--- config.mk ---
export PLATFORM = asap7
export DESIGN_NAME = i2c_master_seq
export DESIGN_NICKNAME = d
export VERILOG_FILES = /design/src/rtl/i2c_pkg.sv /design/src/rtl/i2c_quarter_timer.sv /design/src/rtl/i2c_master_seq.sv
export SDC_FILE = /design/constraint.sdc
export NUM_CORES = 1
export LEC_CHECK = 0
export BUFFER_PORTS_ARGS = -buffer_cell BUFx2_ASAP7_75t_R
export CORE_MARGIN = 1.5
export CORE_UTILIZATION = 43
export CORNER = TC
export CTS_CLUSTER_DIAMETER = 8
export DETAILED_ROUTE_END_ITERATION = 8
export PLACE_DENSITY_LB_ADDON = 0.2
export SLEW_MARGIN = 40
export SYNTH_ARGS = -nofsm -noshare
export SYNTH_HDL_FRONTEND = slang
export SYNTH_SLANG_ARGS = --single-unit
--- constraint.sdc ---
# times in ps, capacitances in fF
create_clock -name clk -period 300 [get_ports clk]
set_input_delay 60 -clock clk [delete_from_list [all_inputs] [get_ports clk]]
set_output_delay 60 -clock clk [all_outputs]
set_load 1 [all_outputs]
--- src/rtl/i2c_pkg.sv ---
// Shared types and constants for the byte-level I2C master sequencer.
// One state per bus phase; the R/W bit is appended to the 7-bit device address.
package i2c_pkg;

  typedef enum logic [3:0] {
    ST_IDLE,
    ST_START,
    ST_ADDR,
    ST_ACK_A,
    ST_REG,
    ST_ACK_R,
    ST_WDATA,
    ST_ACK_D,
    ST_RSTART,
    ST_ADDR2,
    ST_ACK_A2,
    ST_RDATA,
    ST_MNACK,
    ST_STOP,
    ST_DONE
  } i2c_state_e;

  localparam logic       RW_WRITE           = 1'b0;
  localparam logic       RW_READ            = 1'b1;
  localparam logic [6:0] DEFAULT_SLAVE_ADDR = 7'h12;

  function automatic logic [7:0] addr_byte(input logic [6:0] dev, input logic rw);
    return {dev, rw};
  endfunction

endpackage

--- src/rtl/i2c_quarter_timer.sv ---
// Quarter-bit timebase: counts CLK_DIV cycles per quarter and steps a 2-bit quarter index.
// hold freezes everything (clock stretching); clr parks the timer at quarter 0, count 0.
module i2c_quarter_timer #(
  parameter int CLK_DIV = 250
) (
  input  logic       clk,
  input  logic       rst,
  input  logic       clr,
  input  logic       hold,
  output logic       q_tick,
  output logic [1:0] quarter
);

  localparam int             CW   = (CLK_DIV > 1) ? $clog2(CLK_DIV) : 1;
  localparam logic [CW-1:0]  LAST = CW'(CLK_DIV - 1);

  logic [CW-1:0] r_cnt;
  logic [1:0]    r_quarter;

  always_ff @(posedge clk or negedge rst) begin
    if (!rst) begin
      r_cnt     <= '0;
      r_quarter <= 2'd0;
    end else if (clr) begin
      r_cnt     <= '0;
      r_quarter <= 2'd0;
    end else if (!hold) begin
      if (r_cnt == LAST) begin
        r_cnt     <= '0;
        r_quarter <= r_quarter + 2'd1;
      end else begin
        r_cnt <= r_cnt + CW'(1);
      end
    end
  end

  assign q_tick  = !hold && (r_cnt == LAST);
  assign quarter = r_quarter;

endmodule

--- src/rtl/i2c_master_seq.sv ---
// Byte-level I2C master: one register write or one register read (with repeated start)
// per accepted command, driving open-drain SCL/SDA enables.
//
// state     | meaning
// ----------+-----------------------------------------------
// IDLE      | bus released, cmd_ready high
// START     | start condition
// ADDR      | device address + W, 8 bits
// ACK_A     | slave ACK for address
// REG       | register address, 8 bits
// ACK_R     | slave ACK for register address
// WDATA     | write data, 8 bits
// ACK_D     | slave ACK for write data
// RSTART    | repeated start (read only)
// ADDR2     | device address + R, 8 bits
// ACK_A2    | slave ACK for read address
// RDATA     | read data, SDA released, 8 bits
// MNACK     | master NACK, SDA released
// STOP      | stop condition
// DONE      | one-cycle response
module i2c_master_seq
  import i2c_pkg::*;
#(
  parameter int CLK_DIV = 250,
  parameter int STRETCH = 1
) (
  input  logic       clk,
  input  logic       rst,
  input  logic       cmd_valid,
  output logic       cmd_ready,
  input  logic       cmd_rw,
  input  logic [6:0] cmd_dev_addr,
  input  logic [7:0] cmd_reg_addr,
  input  logic [7:0] cmd_wdata,
  output logic       rsp_valid,
  output logic       rsp_nack,
  output logic [7:0] rsp_rdata,
  output logic       busy,
  output logic       scl_oe,
  output logic       sda_oe,
  input  logic       scl_in,
  input  logic       sda_in
);

  i2c_state_e r_state;
  i2c_state_e w_state_nxt;

  logic       r_rw;
  logic [6:0] r_dev;
  logic [7:0] r_reg;
  logic [7:0] r_wdata;
  logic [7:0] r_shift;
  logic [7:0] r_rx;
  logic [7:0] r_rdata;
  logic [2:0] r_bit;
  logic       r_nack;

  logic       w_q_tick;
  logic [1:0] w_quarter;
  logic       w_slot_end;
  logic       w_sample;
  logic       w_accept;
  logic       w_hold;
  logic       w_tmr_clr;
  logic       w_scl_oe;
  logic       w_sda_oe;
  logic       w_byte_state;
  logic       w_ack_state;

  assign w_accept     = (r_state == ST_IDLE) && cmd_valid;
  assign w_slot_end   = w_q_tick && (w_quarter == 2'd3);
  assign w_sample     = w_q_tick && (w_quarter == 2'd2);
  assign w_tmr_clr    = (r_state == ST_IDLE) || (r_state == ST_DONE);
  assign w_byte_state = r_state inside {ST_ADDR, ST_REG, ST_WDATA, ST_ADDR2, ST_RDATA};
  assign w_ack_state  = r_state inside {ST_ACK_A, ST_ACK_R, ST_ACK_D, ST_ACK_A2};

  // Stretching only applies while we have SCL released during an active frame.
  assign w_hold = (STRETCH != 0) && !w_tmr_clr && !w_scl_oe && !scl_in;

  i2c_quarter_timer #(
    .CLK_DIV (CLK_DIV)
  ) u_timer (
    .clk     (clk),
    .rst     (rst),
    .clr     (w_tmr_clr),
    .hold    (w_hold),
    .q_tick  (w_q_tick),
    .quarter (w_quarter)
  );

  always_ff @(posedge clk or negedge rst) begin
    if (!rst) begin
      r_state <= ST_IDLE;
    end else begin
      r_state <= w_state_nxt;
    end
  end

  always_comb begin
    w_state_nxt = r_state;
    w_scl_oe    = 1'b0;
    w_sda_oe    = 1'b0;
    case (r_state)
      ST_IDLE: begin
        if (cmd_valid) w_state_nxt = ST_START;
      end
      ST_START, ST_RSTART: begin
        w_sda_oe = (w_quarter >= 2'd2);
        w_scl_oe = (w_quarter == 2'd3);
        if (w_slot_end) w_state_nxt = (r_state == ST_START) ? ST_ADDR : ST_ADDR2;
      end
      ST_ADDR, ST_REG, ST_WDATA, ST_ADDR2: begin
        w_scl_oe = (w_quarter < 2'd2);
        w_sda_oe = ~r_shift[7];
        if (w_slot_end && (r_bit == 3'd0)) begin
          case (r_state)
            ST_ADDR:  w_state_nxt = ST_ACK_A;
            ST_REG:   w_state_nxt = ST_ACK_R;
            ST_WDATA: w_state_nxt = ST_ACK_D;
            default:  w_state_nxt = ST_ACK_A2;
          endcase
        end
      end
      ST_ACK_A, ST_ACK_R, ST_ACK_D, ST_ACK_A2: begin
        w_scl_oe = (w_quarter < 2'd2);
        if (w_slot_end) begin
          if (r_nack) begin
            w_state_nxt = ST_STOP;
          end else begin
            case (r_state)
              ST_ACK_A:  w_state_nxt = ST_REG;
              ST_ACK_R:  w_state_nxt = (r_rw == RW_READ) ? ST_RSTART : ST_WDATA;
              ST_ACK_A2: w_state_nxt = ST_RDATA;
              default:   w_state_nxt = ST_STOP;
            endcase
          end
        end
      end
      ST_RDATA: begin
        w_scl_oe = (w_quarter < 2'd2);
        if (w_slot_end && (r_bit == 3'd0)) w_state_nxt = ST_MNACK;
      end
      ST_MNACK: begin
        w_scl_oe = (w_quarter < 2'd2);
        if (w_slot_end) w_state_nxt = ST_STOP;
      end
      ST_STOP: begin
        w_scl_oe = (w_quarter == 2'd0);
        w_sda_oe = (w_quarter < 2'd2);
        if (w_slot_end) w_state_nxt = ST_DONE;
      end
      ST_DONE: begin
        w_state_nxt = ST_IDLE;
      end
      default: begin
        w_state_nxt = ST_IDLE;
      end
    endcase
  end

  always_ff @(posedge clk or negedge rst) begin
    if (!rst) begin
      r_rw    <= RW_WRITE;
      r_dev   <= DEFAULT_SLAVE_ADDR;
      r_reg   <= 8'h00;
      r_wdata <= 8'h00;
      r_shift <= 8'hFF;
      r_rx    <= 8'h00;
      r_rdata <= 8'h00;
      r_bit   <= 3'd7;
      r_nack  <= 1'b0;
    end else begin
      if (w_accept) begin
        r_rw    <= cmd_rw;
        r_dev   <= cmd_dev_addr;
        r_reg   <= cmd_reg_addr;
        r_wdata <= cmd_wdata;
        r_nack  <= 1'b0;
        r_bit   <= 3'd7;
      end
      if (w_sample && w_ack_state && sda_in) r_nack <= 1'b1;
      if (w_sample && (r_state == ST_RDATA)) r_rx <= {r_rx[6:0], sda_in};
      // r_bit wraps 0 -> 7 at the end of each byte, ready for the next one.
      if (w_slot_end && w_byte_state) r_bit <= r_bit - 3'd1;
      if (w_slot_end) begin
        case (r_state)
          ST_START:  r_shift <= addr_byte(r_dev, RW_WRITE);
          ST_RSTART: r_shift <= addr_byte(r_dev, RW_READ);
          ST_ACK_A:  r_shift <= r_reg;
          ST_ACK_R:  r_shift <= r_wdata;
          ST_ADDR, ST_REG, ST_WDATA, ST_ADDR2: r_shift <= {r_shift[6:0], 1'b1};
          ST_STOP:   r_rdata <= ((r_rw == RW_READ) && !r_nack) ? r_rx : 8'h00;
          default:   r_shift <= r_shift;
        endcase
      end
    end
  end

  assign cmd_ready = (r_state == ST_IDLE);
  assign busy      = (r_state != ST_IDLE);
  assign rsp_valid = (r_state == ST_DONE);
  assign rsp_nack  = r_nack;
  assign rsp_rdata = r_rdata;
  assign scl_oe    = w_scl_oe;
  assign sda_oe    = w_sda_oe;

endmodule

==> results of run 1 <==
cell usage in the layout, fill, tap and decap left out, types with 3 or more instances in the layout:
master | netlist | final
OA21x2 | 34 | 34
OA222x2 | 7 | 7
OR3x1 | 19 | 19
AOI21x1 | 19 | 19
OA211x2 | 13 | 13
NOR2x2 | 1 | 3
BUFx3 | 7 | 55
OAI21x1 | 17 | 17
OR5x1 | 3 | 3
TIEHIx1 | 1 | 66
INVx1 | 22 | 20
NAND3x1 | 3 | 3
OR2x2 | 5 | 5
NOR2x1 | 32 | 30
AO31x2 | 3 | 4
BUFx4 | 0 | 9
AND4x1 | 6 | 6
AND2x2 | 13 | 11
AO221x1 | 4 | 4
OR4x1 | 7 | 7
DFFASRHQNx1 | 66 | 66
BUFx6f | 0 | 19
AND3x1 | 10 | 9
AO21x1 | 42 | 42
BUFx2 | 18 | 38
AO32x1 | 5 | 5
NAND2x1 | 7 | 6
report_power, final:
group / internal [uW] / switching, uW / total [uW]
Sequential: 342 / 57.6 / 400
Combinational: 445 / 384 / 830
Clock: 97.4 / 96.7 / 194
Total: 885 / 538 / 1420
layer usage:
metal	track usage, %	wire, um	vias to the layer above
M4	2.21	103	33
M6	0	0	0
M5	2.31	33	0
M2	16.2	458	2425
M7	0	0	-
M3	15.1	644	242
M1	-	-	1648
layout make-up:
cell class              instances  area [um2]
fillers                       661        53.1
multi-input cells             265        29.0
flip-flops and latches         66        25.0
repair buffers                114        10.9
tie cells                      66        2.89
well taps                      82        2.39
clock buffers                  13        1.55
inverters                      23        1.06
clock inverters                 3       0.248
worst max-delay path by stage:
| stage | from | endpoint | slack, ps | cells past startpoint |
|---|---|---|---|---|
| after global routing | u_timer.quarter[1]$_DFFE_PN0P_ | sda_oe | -86 | 7 |
| after floorplan | u_timer.r_cnt[3]$_DFFE_PN0P_ | r_bit[1]$_DFFE_PN1P_ | -15 | 6 |
| after detailed placement | u_timer.quarter[1]$_DFFE_PN0P_ | rsp_rdata[4]$_DFFE_PN0P_ | -16 | 8 |
| after CTS | u_timer.quarter[1]$_DFFE_PN0P_ | sda_oe | -78 | 7 |
| final | u_timer.quarter[1]$_DFFE_PN0P_ | sda_oe | -75 | 7 |
| after global placement | u_timer.quarter[1]$_DFFE_PN0P_ | rsp_rdata[5]$_DFFE_PN0P_ | -12 | 8 |
per-stage QoR:
step / util (%) / setup slack [ps] / hold WS, ps
CTS: 56.9 / -77.6 / 11.7
floorplan: - / -14.5 / 33.3
global route: 57.9 / -85.9 / 9.89
detailed placement: 53.9 / -15.7 / 62.1
finish: 57.9 / -74.9 / 14.3
global placement: 53.9 / -12.0 / 61.8
cell families (layout without fill, tap and decap cells):
kind of cell / after synthesis / count (layout) / share of synthesized area, %
AO/OA/AOI/OAI: 148 / 149 / 29.8
flip-flops: 66 / 66 / 44.6
AND/OR/NAND/NOR: 113 / 113 / 19.5
adder cells (fa/ha/maj): 1 / 1 / 0.234
buffers and inverters: 48 / 153 / 5.25
other: 1 / 66 / 0.0780
XOR/XNOR: 2 / 2 / 0.572
repair_timing:
| action | in CTS | in global routing |
|---|---|---|
| hold endpoints to repair | 0 | 0 |
| endpoints found under the setup margin | 44 | 47 |
| setup buffers | 10 | 5 |
| gates resized for setup | 24 | 12 |
| pin swaps | 24 | 14 |
| hold buffers | 0 | 0 |
| cloned | 2 | 2 |
critical path: stages, from the launching register on:
cell and delay [ps]:
DFFASRHQNx1 74, BUFx3 29, BUFx6f 19, AO21x1 21, AO221x1 30, AO32x1 29
AO32x1 30, BUFx3 19
==> key figures, run 1 <==
Synth
  – Synth unique cells: 35
  – Seq cells post-synth: 66
  – Post-synth top area share: 44.6%
  – Most area-consuming cells after synthesis: DFFASRHQNx1, AO21x1, OA21x2
  – Top-count cell post-synth: DFFASRHQNx1
  – Ys flop type: DFFASRHQNx1
  – Synth Cell Area: 56.0 um2
  – Mapped Avg Cell Area: 0.148 um2
  – Cell taking the most area after synthesis: DFFASRHQNx1
  – Sequential share of the synthesized area: 44.6%
  – Synth async-reset ratio: 100%
  – Cell count after synthesis: 379
  – Most frequent cells after synthesis: DFFASRHQNx1, AO21x1, OA21x2
  – Syn. warnings: 1

Placed design
  – Placed cells: 597
  – Placed cell area: 68.0 um2
  – IO Port Bufs: 42
  – Post-detail-place hpwl: 905 um
  – GPL Wtd Cong: 0.549

Power and ir drop
  – Total power: 1420 uW
  – PwrDens: 19500 nW/um2
  – VDD IR-drop max: 0.00527 V
  – Lkg Pwr: 0.0597 uW

Critical path
  – Source of the worst register-to-register timing path: u_timer.quarter[1]$_DFFE_PN0P_
  – FF-to-FF setup slack: -58 ps
  – Critical path arrival: 315 ps
  – Setup crit end kind: output port
  – Reg2Reg Depth: 10
  – CP startpoint kind: flip-flop
  – Critical Path RT: 240 ps
  – WS Path Type: flip-flop to output port
  – Worst r2r dst: rsp_rdata[7]$_DFFE_PN0P_
  – Crit path max fanout: 8

Timing
  – Fmax: 2670 MHz
  – Final worst-path cycle share: 125%
  – Hold Vio Cnt, Final: 0
  – Final setup TNS: -2134 ps
  – Final setup margin: -74.9 ps
  – RSZ-0062 raised after global routing: yes
  – Min Tclk post-route: 375 ps
  – Fin. max-slew vios: 0
  – Clock Skews: 4.12 ps
  – Least-Margin Pin Slew: 146 ps
  – Setup violations, final: 47
  – Worst slew margin: 54.3%

Clock tree
  – CTS clk-pin slew, worst paths: 23 ps
  – Root buffer cell: BUFx4
  – Worst-skew pair later-pin latency: 63 ps
  – CTS Buf Count: 9
  – CTS Buffer Depth: 2
  – CTS tree: done
  – H-tree levels: 3
  – Clock Sinks: 66

Die
  – Rows: 41
  – CORE AREA: 126 um2
  – Initial Util: 44.4%
  – Die area: 208 um2
  – # IOs: 43
  – Die width: 14.4 um
  – Die Ht: 14.4 um

Hold path
  – HP Start: cmd_wdata[3]
  – Hold path depth: 2
  – Worst Hold Endpoint: r_wdata[3]$_DFFE_PN0P_
  – Min-delay worst type: input port to flip-flop

Outcome
  – Failing checks: negative setup slack
  – Status: finished, violations left

Global routing
  – First-pass GRT wire length: 1.99 mm
  – Total GRT Usage: 7.33%
  – Number of global-route vias before repair: 4096
  – Gr ovfl total: 0
  – Largest net degree at the start of global routing: 28

Finish
  – Area delta synth->final: 30.4%
  – Final Instance Area: 73.1 um2
  – Antenna Cells: 0
  – Share of layout cells above drive strength 1: 40.5%
  – Final Non-Filler Cells: 632
  – Final Net Count: 574

Detailed routing
  – DR pass1 iterations: 4
  – Wirelength, routed: 1.24 mm
  – DRC: 0
  – Via count: 4348
  – Post-DRT Antenna Nets: 0
  – Via density: 6.88
  – Wire per inst: 1.96 um
  – Drt initial violations: 91

Run
  – Max Cap Viol: 0
No activity file was read; power rests on OpenSTA's default activity.
==> inputs of run 2 (changes only) <==
REMOVE_ABC_BUFFERS = 1   (was default)
==> key figures, run 2 (synthesized netlist as in run 1, its figures left out) <==
Finish
  – Share of layout cells above drive strength 1: 42.6% (was 40.5%)
  – FF+latch area: 25.0 um2 (unchanged)
  – Antenna Cells: 0 (unchanged)
  – # fillers: 664 (was 661)
  – Multi-input gate area: 29.1 um2 (was 29.0 um2)
  – Area delta synth->final: 34.2% (was 30.4%)
  – Final Instance Area: 75.2 um2 (was 73.1 um2)
  – Most frequent cells in the layout: DFFASRHQNx1, TIEHIx1, BUFx3 (unchanged)
  – Final Non-Filler Cells: 643 (was 632)
  – Final Net Count: 586 (was 574)

Global routing
  – Number of global-route vias before repair: 4166 (was 4096)
  – M3 usage: 15.1% (about the same)
  – Total GRT Usage: 7.34% (was 7.33%)
  – Busiest grt layer: M2 (unchanged)
  – Largest net degree at the start of global routing: 47 (was 28)
  – Grt M4 use: 1.87% (was 2.21%)
  – Gr ovfl total: 0 (unchanged)
  – M2 GRT Util: 16.1% (was 16.2%)
  – First-pass GRT wire length: 2.00 mm (was 1.99 mm)

Timing
  – Setup violations, final: 46 (was 47)
  – Hold Vio Cnt, Final: 0 (unchanged)
  – Worst slew margin: 77.2% (was 54.3%)
  – Final worst-path cycle share: 125% (about the same)
  – Final setup margin: -74.9 ps (about the same)
  – Min Tclk post-route: 375 ps (about the same)
  – Fmax: 2670 MHz (about the same)
  – Worst hold slack: 13.1 ps (was 14.3 ps)
  – Fin. max-slew vios: 0 (unchanged)
  – Clock Skews: 3.98 ps (was 4.12 ps)
  – RSZ-0062 raised after global routing: yes (unchanged)
  – Least-Margin Pin Slew: 72.9 ps (was 146 ps)

Die
  – Rows: 41 (unchanged)
  – Initial Util: 44.4% (unchanged)
  – Die Ht: 14.4 um (unchanged)
  – # IOs: 43 (unchanged)
  – Die width: 14.4 um (unchanged)
  – CORE AREA: 126 um2 (unchanged)
  – Die area: 208 um2 (unchanged)

Hold path
  – Min-delay worst type: input port to async pin (was input port to flip-flop)

Critical path
  – Crit-path max cell delay: 71 ps (was 74 ps)
  – Slowest cell on the critical path: DFFASRHQNx1 (unchanged)
  – Reg2Reg Depth: 12 (was 10)
  – Critical path arrival: 315 ps (about the same)
  – CP cell instances: BUFx3, BUFx6f, AO21x1, AO221x1, AO32x1, AO32x1, BUFx3 (unchanged)
  – Critical Path RT: 240 ps (about the same)
  – WS Path Type: flip-flop to output port (unchanged)
  – Crit path max fanout: 6 (was 8)
  – CP startpoint kind: flip-flop (unchanged)
  – Setup crit end kind: output port (unchanged)

Power and ir drop
  – PwrDens: 19500 nW/um2 (about the same)
  – Combinational power share: 59.2% (was 58.3%)
  – Net Sw Frac: 37.1% (was 37.8%)
  – Pint: 921 uW (was 885 uW)
  – Net switching power: 544 uW (was 538 uW)
  – VDD IR-drop max: 0.00587 V (was 0.00527 V)
  – Flop pwr share: 27.6% (was 28.1%)
  – Lkg Pwr: 0.0646 uW (was 0.0597 uW)
  – Clock share of power: 13.2% (was 13.6%)

Clock tree
  – Clock Sinks: 66 (unchanged)
  – Root buffer cell: BUFx4 (unchanged)
  – CTS Buffer Depth: 2 (unchanged)
  – CTS Buf Count: 9 (unchanged)
  – H-tree levels: 3 (unchanged)
  – Worst-skew pair later-pin latency: 64 ps (was 63 ps)
  – CTS tree: done (unchanged)
  – CTS clk-pin slew, worst paths: 23 ps (about the same)

Detailed routing
  – Post-DRT Antenna Nets: 0 (unchanged)
  – Wire per inst: 1.96 um (about the same)
  – DRC: 0 (unchanged)
  – Via density: 6.82 (was 6.88)
  – Wirelength, routed: 1.26 mm (was 1.24 mm)
  – Drt initial violations: 93 (was 91)
  – Via count: 4384 (was 4348)
  – DR pass1 iterations: 4 (unchanged)

Placed design
  – GPL Wtd Cong: 0.557 (was 0.549)
  – IO Port Bufs: 42 (unchanged)
  – Placed cells: 599 (was 597)
  – Post-detail-place hpwl: 882 um (was 905 um)
  – Placed cell area: 68.0 um2 (about the same)

Outcome
  – Status: finished, violations left (unchanged)
  – Failing checks: negative setup slack (unchanged)

Run
  – Max Cap Viol: 0 (unchanged)
## run 2: changes by cell type in the layout (fill, tap and decap cells not counted), sizes merged
cell	before	now
AO31	4	3
BUF	127	139
## run 2: metrics by stage
step | utilization (%) | total power, uW | worst slack [ps] | setup TNS [ps]
final | 59.6 | 1470 | -74.9 | -1692
after global placement | 53.9 | 1120 | -12.2 | -268
after CTS | 57.9 | 1420 | -73.7 | -861
after global routing | 59.6 | 1520 | -83.8 | -2098
after floorplan | - | 924 | -115 | -6240
after detailed placement | 53.9 | 1130 | -17.3 | -380
## run 2: final timing paths
check                                          startpoint                      endpoint  slack (ps)
setup / recovery           u_timer.quarter[1]$_DFFE_PN0P_                        sda_oe         -75
hold / removal                                        rst  u_timer.r_cnt[5]$_DFFE_PN0P_          13
setup reg to reg                   r_state[2]$_DFFE_PN0P_          r_bit[0]$_DFFE_PN1P_         -50
hold reg to reg                       r_rx[4]$_DFFE_PN0P_           r_rx[5]$_DFFE_PN0P_          61
max in group asynchronous                             rst        r_shift[1]$_DFFE_PN1P_         189
min in group clk                          cmd_dev_addr[3]          r_dev[3]$_DFFE_PN0P_          13
## run 2: power by group through the flow
stage               Combinational, uW  Sequential, uW  Clock, uW
floorplan                         477             447          0
global placement                  716             407          0
detailed placement                722             407          0
CTS                               824             401        196
global route                      903             409        206
finish                            868             404        193
## run 2: layout make-up
class                      count  area share, %
sequential                    66           33.3
clock inverter                 3          0.330
tie                           66           3.84
clock buffer                  12           2.00
multi-input combinational    264           38.7
tap                           82           3.18
inverter                      23           1.43
timing repair buffer         127           17.2
## run 2: what timing repair did
action	4_1_cts	5_1_grt
endpoints found under the setup margin	45	65
pin swaps	39	5
resized for setup	31	38
endpoints found under the hold margin	12	0
setup buffers	21	4
cloned	2	4
hold buffers	1	0
## run 2: layer usage
metal / share of wire [%] / wire [um] / vias to the layer above
M5: 2.9 / 36 / 0
M6: 0 / 0 / 0
M2: 38 / 476 / 2463
M7: 0 / 0 / -
M1: - / - / 1668
M4: 7.5 / 94 / 33
M3: 52 / 653 / 220
## run 2: worst max-delay path: cells and delay by family (launching register included)
kind / cells / cell delay [ps]
compound gates: 4 / 112
flops: 1 / 71
buf+inv: 3 / 67
